### config.mk
export PLATFORM = asap7
export DESIGN_NAME = deser16_1
export DESIGN_NICKNAME = d
export VERILOG_FILES = /design/src/rtl/deser16_1.sv
export SDC_FILE = /design/constraint.sdc
export NUM_CORES = 1
export LEC_CHECK = 0
export BUFFER_PORTS_ARGS = -buffer_cell BUFx2_ASAP7_75t_R
export CAP_MARGIN = 10
export CORE_UTILIZATION = 30
export CORNER = WC
export DETAILED_ROUTE_END_ITERATION = 7
export PLACE_DENSITY_LB_ADDON = 0.25
export SYNTH_ARGS = -nofsm -noshare
export SYNTH_HDL_FRONTEND = slang
export SYNTH_SLANG_ARGS = --single-unit
### constraint.sdc
# times in ps, capacitances in fF
create_clock -name clk -period 350 [get_ports clk]
set_clock_uncertainty 10 [all_clocks]
set_input_delay 52.5 -clock clk [delete_from_list [all_inputs] [get_ports clk]]
set_output_delay 52.5 -clock clk [all_outputs]
set_load 10 [all_outputs]
### src/rtl/deser16_1.sv
//------------------------------------------------------------------------------
// deser16_1 : LSB-first 16:1 deserializer with valid/ready handshakes on both sides
// Revision  : 1.0
//------------------------------------------------------------------------------
`default_nettype none

module deser16_1 #(
    parameter int WIDTH = 16,
    parameter int CNT_W = 4
) (
    input  logic             clk,
    input  logic             reset,
    input  logic             clear,
    input  logic             in_bit,
    input  logic             in_valid,
    output logic             in_ready,
    output logic [CNT_W-1:0] pos,
    output logic [WIDTH-1:0] out_word,
    output logic             out_valid,
    input  logic             out_ready
);

    typedef enum logic [0:0] {
        COLLECT = 1'b0,
        HOLD    = 1'b1
    } state_t;

    localparam logic [CNT_W-1:0] LAST = CNT_W'(WIDTH - 1);

    state_t             state_q, state_d;
    logic [CNT_W-1:0]   cnt_q, cnt_d;
    logic [WIDTH-1:0]   word_q, word_d;

    always_ff @(posedge clk or negedge reset) begin
        if (!reset) begin
            state_q <= COLLECT;
            cnt_q   <= '0;
            word_q  <= '0;
        end else begin
            state_q <= state_d;
            cnt_q   <= cnt_d;
            word_q  <= word_d;
        end
    end

    always_comb begin
        state_d = state_q;
        cnt_d   = cnt_q;
        word_d  = word_q;
        if (clear) begin
            state_d = COLLECT;
            cnt_d   = '0;
            word_d  = '0;
        end else begin
            case (state_q)
                COLLECT: begin
                    if (in_valid) begin
                        word_d[cnt_q] = in_bit;
                        if (cnt_q == LAST) begin
                            cnt_d   = '0;
                            state_d = HOLD;
                        end else begin
                            cnt_d = cnt_q + CNT_W'(1);
                        end
                    end
                end
                HOLD: begin
                    // Word is zeroed on hand-off so partial words read 0 above pos.
                    if (out_ready) begin
                        state_d = COLLECT;
                        word_d  = '0;
                    end
                end
                default: begin
                    state_d = COLLECT;
                end
            endcase
        end
    end

    assign in_ready  = (state_q == COLLECT);
    assign out_valid = (state_q == HOLD);
    assign pos       = cnt_q;
    assign out_word  = word_q;

endmodule

`default_nettype wire

### asap7_excerpts/config.mk
# Some lines of asap7/config.mk
# A value set with ?= is a default, which the design's own settings replace.
export DONT_USE_CELLS          = *x1p*_ASAP7* *xp*_ASAP7*
export DONT_USE_CELLS          += SDF* ICG*
export IO_PLACER_H             ?= M4
export IO_PLACER_V             ?= M5
export MIN_ROUTING_LAYER       ?= M2
export MIN_CLK_ROUTING_LAYER   ?= M4
export MAX_ROUTING_LAYER       ?= M7
### asap7_excerpts/tech.lef
# Some lines of asap7/lef/asap7_tech_1x_201209.lef
LAYER M1
  TYPE ROUTING ;
  DIRECTION VERTICAL ;
  PITCH 0.036 ;
  WIDTH 0.018 ;
END M1
LAYER M2
  TYPE ROUTING ;
  DIRECTION HORIZONTAL ;
  WIDTH 0.018 ;
  PITCH 0.045 0.036 ;
END M2
LAYER M3
  TYPE ROUTING ;
  DIRECTION VERTICAL ;
  PITCH 0.036 ;
  WIDTH 0.018 ;
END M3
LAYER M4
  TYPE ROUTING ;
  DIRECTION HORIZONTAL ;
  PITCH 0.048 ;
  WIDTH 0.024 ;
END M4
LAYER M5
  TYPE ROUTING ;
  DIRECTION VERTICAL ;
  PITCH 0.048 ;
  WIDTH 0.024 ;
END M5
LAYER M6
  TYPE ROUTING ;
  DIRECTION HORIZONTAL ;
  PITCH 0.064 ;
  WIDTH 0.032 ;
END M6
LAYER M7
  TYPE ROUTING ;
  DIRECTION VERTICAL ;
  PITCH 0.064 ;
  WIDTH 0.032 ;
  TYPE ROUTING ;
  DIRECTION VERTICAL ;
END M7
# Some lines of asap7/lef/asap7sc7p5t_28_R_1x_220121a.lef
SITE asap7sc7p5t
  CLASS CORE ;
  SIZE 0.054 BY 0.270 ;
END asap7sc7p5t
### asap7_excerpts/setRC.tcl
# Some lines of asap7/setRC.tcl
# kohm/um and fF/um, for estimates until the routed wires are extracted.
set_layer_rc -layer M2 -resistance 4.62311E-02 -capacitance 1.84542E-01
set_layer_rc -layer M3 -resistance 3.63251E-02 -capacitance 1.53955E-01
set_layer_rc -layer M4 -resistance 2.03083E-02 -capacitance 1.89434E-01
set_layer_rc -layer M5 -resistance 1.93005E-02 -capacitance 1.71593E-01
set_layer_rc -layer M6 -resistance 1.18619E-02 -capacitance 1.76146E-01
set_layer_rc -layer M7 -resistance 1.25311E-02 -capacitance 1.47030E-01
set_wire_rc -signal -resistance 3.23151E-02 -capacitance 1.73323E-01
set_wire_rc -clock -resistance 5.13971E-02 -capacitance 1.44549E-01
### asap7_excerpts/cells.lib
/* An excerpt, not the whole library; the values are those that the flow read. Cells: for some kinds
   of gate, the type with the most instances after synthesis (run 1). Some cells of the worst setup
   path after layout (run 1) are included. Delay tables are given for some arcs of that path, cut to
   the rows and columns near its slews and loads. Units and nominal conditions, the same in each
   file, are given once. Everything else is left out. */
/* asap7/lib/NLDM/asap7sc7p5t_AO_RVT_SS_nldm_211120.lib.gz */
library (asap7sc7p5t_AO_RVT_SS_nldm_211120) {
  delay_model : table_lookup;
  capacitive_load_unit (1,ff);
  leakage_power_unit : "1pW";
  time_unit : "1ps";
  voltage_unit : "1V";
  nom_temperature : 100;
  nom_voltage : 0.63;
  operating_conditions (PVT_0P63V_100C) {
    process : 1;
    temperature : 100;
    voltage : 0.63;
  }
  cell (AO21x1_ASAP7_75t_R) {
    area : 0.08748;
    leakage_power () {
      value : 1595.57;
    }
    pin (Y) {
      direction : output;
      function : "(A1 * A2) + (B)";
      max_capacitance : 46.08;
    }
    pin (A1) {
      direction : input;
      capacitance : 0.514506;
    }
    pin (A2) {
      direction : input;
      capacitance : 0.528252;
    }
    pin (B) {
      direction : input;
      capacitance : 0.529141;
    }
  }
}
/* asap7/lib/NLDM/asap7sc7p5t_INVBUF_RVT_SS_nldm_220122.lib.gz */
library (asap7sc7p5t_INVBUF_RVT_SS_nldm_211120) {
  lu_table_template (delay_template_7x7_x1) {
    variable_1 : input_net_transition;
    variable_2 : total_output_net_capacitance;
  }
  cell (BUFx3_ASAP7_75t_R) {
    area : 0.08748;
    leakage_power () {
      value : 2828.85;
    }
    pin (Y) {
      direction : output;
      function : "A";
      max_capacitance : 92.16;
      timing () {
        related_pin : "A";
        timing_sense : positive_unate;
        timing_type : combinational;
        cell_rise (delay_template_7x7_x1) {
          index_1 ("40, 80");
          index_2 ("5.76, 11.52, 23.04");
          values ( \
            "44.2903, 56.9299, 81.7746", \
            "54.324, 67.0602, 91.8163" \
          );
        }
      }
    }
    pin (A) {
      direction : input;
      capacitance : 0.587707;
    }
  }
  cell (INVx1_ASAP7_75t_R) {
    area : 0.04374;
    leakage_power () {
      value : 707.158;
    }
    pin (Y) {
      direction : output;
      function : "!A";
      max_capacitance : 46.08;
      timing () {
        related_pin : "A";
        timing_sense : negative_unate;
        timing_type : combinational;
        cell_rise (delay_template_7x7_x1) {
          index_1 ("40, 80");
          index_2 ("1.44, 2.88, 5.76");
          values ( \
            "26.8262, 36.9058, 55.3468", \
            "36.0015, 49.924, 70.5385" \
          );
        }
      }
    }
    pin (A) {
      direction : input;
      capacitance : 0.578766;
    }
  }
}
/* asap7/lib/NLDM/asap7sc7p5t_SEQ_RVT_SS_nldm_220123.lib */
library (asap7sc7p5t_SEQ_RVT_SS_nldm_220123) {
  lu_table_template (delay_template_7x7) {
    variable_1 : input_net_transition;
    variable_2 : total_output_net_capacitance;
  }
  cell (DFFASRHQNx1_ASAP7_75t_R) {
    area : 0.37908;
    leakage_power () {
      value : 4004.39;
    }
    pin (QN) {
      direction : output;
      function : "IQN";
      max_capacitance : 46.08;
      timing () {
        related_pin : "CLK";
        timing_sense : non_unate;
        timing_type : rising_edge;
        cell_fall (delay_template_7x7) {
          index_1 ("40, 80");
          index_2 ("0.72, 1.44, 2.88");
          values ( \
            "92.7843, 102.134, 116.347", \
            "103.8, 113.186, 127.4" \
          );
        }
      }
    }
    pin (CLK) {
      direction : input;
      capacitance : 0.433982;
    }
    pin (D) {
      direction : input;
      capacitance : 0.527811;
    }
    pin (RESETN) {
      direction : input;
      capacitance : 0.704025;
    }
    pin (SETN) {
      direction : input;
      capacitance : 1.02641;
    }
    ff (IQN,IQNN) {
      clear : "!SETN";
      clocked_on : "CLK";
      next_state : "!D";
      preset : "!RESETN";
    }
  }
}
/* asap7/lib/NLDM/asap7sc7p5t_SIMPLE_RVT_SS_nldm_211120.lib.gz */
library (asap7sc7p5t_SIMPLE_RVT_SS_nldm_211120) {
  cell (AND2x2_ASAP7_75t_R) {
    area : 0.08748;
    leakage_power () {
      value : 2258.46;
    }
    pin (Y) {
      direction : output;
      function : "(A * B)";
      max_capacitance : 92.16;
    }
    pin (A) {
      direction : input;
      capacitance : 0.447496;
    }
    pin (B) {
      direction : input;
      capacitance : 0.490388;
    }
  }
}
* Word level (Yosys, flattened, before mapping)
Index checks and enable logic that the tools add are counted.
** Word-level totals
- Bits in registers :: 21
- Input bits :: 6
- Logic and storage cells :: 31
** Operators by class
- Add/subtract/negate cells :: 1
- $lt $le $gt $ge :: 2
- Equal/unequal tests :: 4
- Multiplexer cells :: 16
- Bitwise operators :: 1
- Reductions and logical operators :: 4
** Operators by type and width (number)
- $mux 16 :: 3
- $pmux 16 s2 :: 1
- $bwmux 16 :: 1
- $mux 4 :: 4
- $ne 3x3->1 const B :: 2
- $lt 4x5->1 const B :: 1
- $mux 1 :: 5
- $add 4x1->4 const B :: 1
- $demux 1 s4 :: 1
- $eq 4x4->1 const B :: 1
- $ge 4x1->1 const B :: 1
- $reduce_and 2->1 :: 2
- $ne 2x2->1 const B :: 1
- $pmux 1 s2 :: 1
- $reduce_bool 2->1 :: 1
- $logic_and 1x1->1 :: 1
- $not 1->1 :: 1

* Logic depth before layout (Yosys ltp)
Gate-level depths: netlist (run 1).
- Word-level depth :: 8
- Mapped depth :: 7
- Depth with buffers taken out :: 4

* Worst setup path before layout (run 1)
No wires, ideal clock.
- Path kind :: reg2reg
- Start :: reg state_q, in the netlist out_valid
- End :: reg word_q[5], in the netlist out_word[5]
- Arrival time :: 422.0 ps
- Setup slack :: -115.1 ps
- Cell stages (with the launch flop) :: 8
- Path buffers :: 3
- Clock period less this slack :: 465.1 ps
- Cell sequence :: DFFASRHQNx1 -> NAND2x2 -> OA211x2 -> BUFx6f -> BUFx12f -> AO21x1 -> AO32x1 -> BUFx3
** On the way
- Cells in the longest elaborated chain, start to end :: 3
** Ends and longest elaborated chain
- from (decl) :: line 30 : state_t state_q, state_d;
- from (signal assigned) :: line 40 : state_q <= state_d;
- $not 1->1
- $pmux 16 s2 / $ne 3x3->1 (equally long branches)
- $mux 16 / $reduce_and 2->1 (equally long branches)
- to (signal assigned) :: line 42 : word_q <= word_d;
- to (decl) :: line 32 : logic [WIDTH-1:0] word_q, word_d;
Several ways; a longest one is shown, not always the timed one.
A chain may end at the register's enable or synchronous reset.

* Final worst setup path (run 1)
- Start :: reg cnt_q[2], in the netlist pos[2]
- End :: out pos[2]
** RTL lines
- from (decl) :: line 31 : logic [CNT_W-1:0] cnt_q, cnt_d;
- from (signal assigned) :: line 41 : cnt_q <= cnt_d;
- to (decl) :: line 17 : output logic [CNT_W-1:0] pos,
No word-level cell between the ends.

* Use of the excerpt's cells after synthesis (run 1)
** Cells by type
- INVx1 :: number 23, area of all instances 1.006 um^2
- DFFASRHQNx1 :: number 21, area of all instances 7.961 um^2
- AO21x1 :: number 17, area of all instances 1.487 um^2
- BUFx3 :: number 13, area of all instances 1.137 um^2
- AND2x2 :: number 9, area of all instances 0.787 um^2
- other types (18) :: number 62, area of all instances 6.371 um^2
- all cells :: number 145, area of all instances 18.750 um^2

* Worst setup path after layout (run 1), arc by arc
With extracted wires. A load is pins plus wire; the timer also models wire resistance, so a delay can differ from the table's value at that load.
** Start of the path
- Path kind :: reg2out
- Clock arrival at the launching flip-flop :: 69.1 ps
** Arc by arc
- DFFASRHQNx1 :: pins CLK to QN, edges rise to fall, wire delay to the input 0.0 ps, input transition 56.3 ps, output load 1.38 fF, cell delay 105.8 ps
- INVx1 :: pins A to Y, edges fall to rise, wire delay to the input 0.1 ps, input transition 43.6 ps, output load 4.41 fF, cell delay 47.8 ps
- BUFx3 :: pins A to Y, edges rise to rise, wire delay to the input 0.4 ps, input transition 72.4 ps, output load 10.32 fF, cell delay 61.6 ps
** At the end point
- Arrival time :: 286.5 ps
- Required time :: 287.5 ps
- Setup slack :: 1.0 ps

==> flow_summary.ini, run 1 <==
[global_routing]
grt_pass1_vias = 1311
grt-ovfl-total = 0
grt_max_degree = 22
grt_pass1_wl_um = 637
grt_use_total = 0.0501

[logic_synthesis]
syn_inst = 145
syn_area_per_cell_um2 = 0.129
yosys-top-cells-area = DFFASRHQNx1 42%, AO32x1 10%, AO21x1 7.9%
synth_cell_types = 23
yosysSeqAreaShare = 0.425
synth-seq-cells = 21
syn-cell-area_um2 = 18.8
synth_top_area_cell = DFFASRHQNx1
yosys_warnings = 1
synth_top_area_frac = 0.425

[critical_path]
crit_slowest_cell = DFFASRHQNx1
startpoint = pos[2]
cp-endpoint = pos[2]
cp.required_ps = 288
slowest_delay_ps = 106
worst_setup_path_start_kind = register
path_max_fanout = 7
rr_worst_depth = 5
r2r-end = out_word[5]
critical_path_buf_inv_count = 2
cp_cell_sequence = INVx1 > BUFx3
regToRegSetupSlack_ps = 3
worst_setup_path_end_kind = primary output
timing.rr.start = pos[2]
crit_family = buffers and inverters
arrival_ps = 286
path_depth = 2
worstSetupPathType = register to primary output

[timing]
tightest_slew_ps = 145
finalHoldViolCount = 0
layout_worst_path_cycle_share = 0.997
drv_slew = 0
slew_headroom = 0.545
fmax_mhz = 2870
rsz0062_at_grt = true
setup_viol = 0
fin_crit_ps = 349

[detailed_routing]
firstDrtPassIters = 3
ant_nets = 0
drcViolationCount = 0
vias = 1428
viasPerCell = 5.71
routedWlPerCell_um = 1.59
wl_um = 398
drtIter0Drc = 34

[placed_design]
io_buffers = 27
dp_hpwl_um = 283
gp_congestion = 0.509

[clock_tree]
clk_latency_ps = 70
cts_inserted_buffers = 3
htreeDepth = 1
cts_buffer_depth = 2
clkTransAtPathRegs_ps = 56
clock_sinks = 21
tritoncts = done
clockRootBuffer = BUFx2

[die]
start_util = 0.317
die-height_um = 9.91
rows = 28
core_area_um2 = 59.2
dieArea_um2 = 98.1
die_w_um = 9.91
pin_count = 28

[worst_hold_path]
min_path_type = primary input to register

[pwr]
finalPower_mw = 0.0857
power_switching_mw = 0.0340
power_frac_seq = 0.385
cellPowerDensity_nw_per_um2 = 3690
p_comb_frac = 0.307
power_switching_share = 0.396
power_frac_clock = 0.308
p_int_mw = 0.0515
p_leak_nw = 256
ir_worst_vdd_mv = 1.45

[final_layout]
drive_gt1_frac = 0.387
final_util = 0.393
n_antenna_cell = 0
layout.nets = 201
final_cell_mix = 41 x BUFx2, 21 x INVx1, 21 x DFFASRHQNx1, 21 x TIEHIx1, 17 x AO21x1
layout_commonest_cell = BUFx2
area_growth_syn_to_layout_pct = 23.9

[run_status]
status = completed

[run]
cap_viol_max_count = 0
-- cells in the mapped netlist --
library cell	count
BUFx2	9
OR4x1	6
OA211x2	2
OA22x2	1
BUFx3	13
BUFx12f	1
TIEHIx1	1
INVx2	1
BUFx4f	1
AO32x1	16
OR2x2	1
INVx1	23
BUFx6f	1
OA21x2	1
OR3x1	7
NAND2x1	6
AO21x1	17
AND2x2	9
AND3x1	1
NOR2x1	4
XNOR2x2	2
NAND2x2	1
DFFASRHQNx1	21
-- layer usage --
metal  global-route usage  routed length (µm)  part of all wire
M2                  0.109                 155              0.39
M3                  0.103                 196              0.49
M4                 0.0219                  35             0.088
M5                0.00947                   9             0.023
M6                      0                   0                 0
M7                      0                   0                 0
-- timing repair --
item,CTS,global route
resized for setup,7,7
setup endpoints to repair,6,20
hold buffers,3,0
gates cloned,0,1
setup buffers,4,5
hold endpoints to repair,23,0
pin swaps,3,1
-- power groups by stage --
stage / combinational, mW / clock (mW) / sequential, mW
after global routing: 0.0278 / 0.0275 / 0.0330
after global placement: 0.0229 / 0 / 0.0348
after CTS: 0.0251 / 0.0268 / 0.0329
after floorplan: 0.0206 / 0 / 0.0340
after detailed placement: 0.0230 / 0 / 0.0348
final: 0.0263 / 0.0264 / 0.0330
-- logic make-up (layout without fill, tap and decap cells) --
group | count (synthesis) | in the layout | synth area share
and+or+nand+nor | 35 | 35 | 0.171
xor gates and xnor gates | 2 | 2 | 0.0171
buffers and inverters | 49 | 77 | 0.180
DFF | 21 | 21 | 0.425
AOI/OAI and AO/OA | 37 | 38 | 0.205
other | 1 | 21 | 0.00233
-- flip-flops by register name, indices dropped and copies added, names as in the netlist --
| register | flops |
|---|---|
| out_valid | 1 |
| out_word | 16 |
| pos | 4 |
-- worst min path at each step --
stage                from   endpoint  slack, ps  depth (start not counted)
floorplan           reset  out_valid         14                          0
global placement    clear  out_valid         67                          2
detailed placement  clear  out_valid         69                          2
CTS                 clear  out_valid          3                          3
global route        clear  out_valid          5                          3
finish              clear  out_valid          4                          3
-- layout make-up --
| type | instances | area, µm² |
|---|---|---|
| tap | 56 | 1.63 |
| clock buffer | 4 | 0.292 |
| fill | 321 | 36.0 |
| timing repair buffer | 49 | 3.81 |
| multi-input combinational | 75 | 7.54 |
| tie | 21 | 0.919 |
| inverter | 24 | 1.09 |
| sequential | 21 | 7.96 |
-- worst min-delay path, stage by stage --
cell,delay [ps]
BUFx2,19
BUFx2,28
NOR2x1,17
-- stage by stage --
step | area, µm² | instances | setup slack, ps | hold slack, ps | setup TNS (ps)
finish | 23.2 | 250 | 1.03 | 3.99 | 0
global route | 23.2 | 250 | -11.4 | 4.66 | -41.3
CTS | 22.6 | 244 | -1.23 | 3.22 | -2.01
detailed placement | 21.7 | 233 | 7.59 | 69.2 | 0
global placement | 21.7 | 233 | 8.23 | 66.6 | 0
floorplan | 19.7 | 165 | -115 | 14.3 | -1858
Power figures use the tool's default switching activity.
==> inputs of run 2 (changes only) <==
--- a/config.mk
+++ b/config.mk
@@ -7,10 +7,11 @@
 export LEC_CHECK = 0
 export BUFFER_PORTS_ARGS = -buffer_cell BUFx2_ASAP7_75t_R
 export CAP_MARGIN = 10
-export CORE_UTILIZATION = 30
+export CORE_UTILIZATION = 32
 export CORNER = WC
 export DETAILED_ROUTE_END_ITERATION = 7
 export PLACE_DENSITY_LB_ADDON = 0.25
+export SLEW_MARGIN = 5
 export SYNTH_ARGS = -nofsm -noshare
 export SYNTH_HDL_FRONTEND = slang
 export SYNTH_SLANG_ARGS = --single-unit
==> constraint.sdc (replaced) <==
# times in ps, capacitances in fF
create_clock -name clk -period 350 [get_ports clk]
set_clock_uncertainty 10 [all_clocks]
set_input_delay 70 -clock clk [delete_from_list [all_inputs] [get_ports clk]]
set_output_delay 70 -clock clk [all_outputs]
set_load 10 [all_outputs]
==> run 2 against run 1 <==
  * Power rose by 9.5%
  * Worst setup slack improved by 1.9 ps
  * Hold slack got worse by 4.2 ps
  * The flow now finishes with violations (hold timing)
  * Routed wire length grew 4.8%
  * Sequential power is essentially flat
  * Largest power group is now the clock network
  * Critical path depth unchanged
  * Clock-buffer cell count stayed put
==> flow_summary.ini, run 2 (same netlist as run 1, synthesis figures left out) <==
[clock_tree]
cts_buffer_depth = 2
htreeDepth = 1
clock_sinks = 21
clk_latency_ps = 72
tritoncts = done
clkTransAtPathRegs_ps = 62
clockRootBuffer = BUFx2
cts_inserted_buffers = 3

[pwr]
p_leak_nw = 272
ir_worst_vdd_mv = 1.08
cellPowerDensity_nw_per_um2 = 3980
finalPower_mw = 0.0939

[die]
start_util = 0.326
pin_count = 28
core_area_um2 = 57.6
rows = 28
die-height_um = 9.65
dieArea_um2 = 93.2
die_w_um = 9.65

[placed_design]
gp_congestion = 0.502
dp_hpwl_um = 291
io_buffers = 27
placed_cells = 233
post-place-ws_ps = 7.98
placed_area_um2 = 21.7

[final_layout]
final_cell_mix = 34 x BUFx2, 21 x DFFASRHQNx1, 21 x TIEHIx1
layout_commonest_cell = BUFx2
layout.nets = 200
instances_no_fill = 249
n_antenna_cell = 0
fin_area_um2 = 23.6
largest_reg_flops = 16
drive_gt1_frac = 0.394
area_growth_syn_to_layout_pct = 25.7

[run_status]
status = finished with violations
violations = hold timing

[critical_path]
path_common_cell = BUFx3
worst_setup_path_start_kind = register
arrival_ps = 267
cp.required_ps = 270
worst_setup_path_end_kind = primary output
slowest_delay_ps = 108
critical_path_buf_inv_count = 2
worstSetupPathType = register to primary output
cp_cell_sequence = BUFx3 > BUFx3
crit_family = flip-flops
crit_slowest_cell = DFFASRHQNx1
path_max_fanout = 3

[global_routing]
grt_pass1_wl_um = 649
grt_use_total = 0.0568
grt_pass1_vias = 1375
grt-ovfl-total = 0
grt_max_degree = 22

[run]
cap_viol_max_count = 0

[detailed_routing]
wl_um = 417
drt-m2-wl_um = 170
drtIter0Drc = 38
m3_length_um = 203
ant_nets = 0
m4_length_um = 32
firstDrtPassIters = 3
vias = 1470
drcViolationCount = 0
routedWlPerCell_um = 1.67
viasPerCell = 5.90

[timing]
fin_ws_ps = 2.98
finalHoldViolCount = 1
fin_crit_ps = 347
layout_worst_path_cycle_share = 0.991
slew_headroom = 0.537
whs_ps = -0.245
drv_slew = 0
tightest_slew_ps = 148
fmax_mhz = 2880
rsz0062_at_grt = true
setup_viol = 0

[worst_hold_path]
min_path_type = primary input to asynchronous set/reset pin
## run 2: worst register-to-register path, stage by stage, from the launching register on
cell and delay (ps):
DFFASRHQNx1 108, BUFx3 43, NAND2x2 20, OA211x2 63, AO21x1 35, AO32x1 36
## run 2: area by class of cell
type / instances / area [µm²]
clock buffer: 4 / 0.423
fill: 300 / 34.0
sequential: 21 / 7.96
tie: 21 / 0.919
multi-input combinational: 75 / 7.54
inverter: 24 / 1.12
timing repair buffer: 48 / 3.98
tap: 56 / 1.63
## run 2: metrics by stage
step | hold WS, ps | setup TNS, ps | utilization
floorplan | 31.8 | -1876 | -
global placement | 84.2 | 0 | 0.376
detailed placement | 84.6 | 0 | 0.376
CTS | 0.300 | 0 | 0.403
global route | 1.21 | -9.11 | 0.410
finish | -0.245 | 0 | 0.410
## run 2: what timing repair did
action                                 4_1_cts  5_1_grt
endpoints found under the hold margin        1        0
pin swaps                                    1        4
resized for setup                           21        7
setup endpoints to repair                   10       19
hold buffers                                 1        0
setup buffers                                7        3
cloned                                       1        0
## run 2: report_power, final
group / total, mW / leakage [nW] / switching (mW) / internal (mW)
registers: 0.0330 / 38.4 / 0.000553 / 0.0324
clock network: 0.0343 / 7.07 / 0.0180 / 0.0163
logic: 0.0266 / 226 / 0.0161 / 0.0102
## run 2: layer usage
metal  share of wire  up-vias  track usage
M1                 -      554            -
M2              0.41      823        0.133
M3              0.49       79        0.110
M4             0.077       14       0.0172
M5             0.024        0       0.0170
M6                 0        0            0
M7                 0        -            0
## run 2: worst paths after layout
kind	startpoint	endpoint	slack, ps	cells past startpoint
max	out_valid	in_ready	3	2
min	reset	out_word[1]	-0.2	1
max reg2reg	out_valid	out_word[5]	7	5
min reg2reg	out_word[10]	out_word[10]	89	2
max in group asynchronous	reset	pos[0]	291	1
min in group clk	out_ready	out_valid	10	3
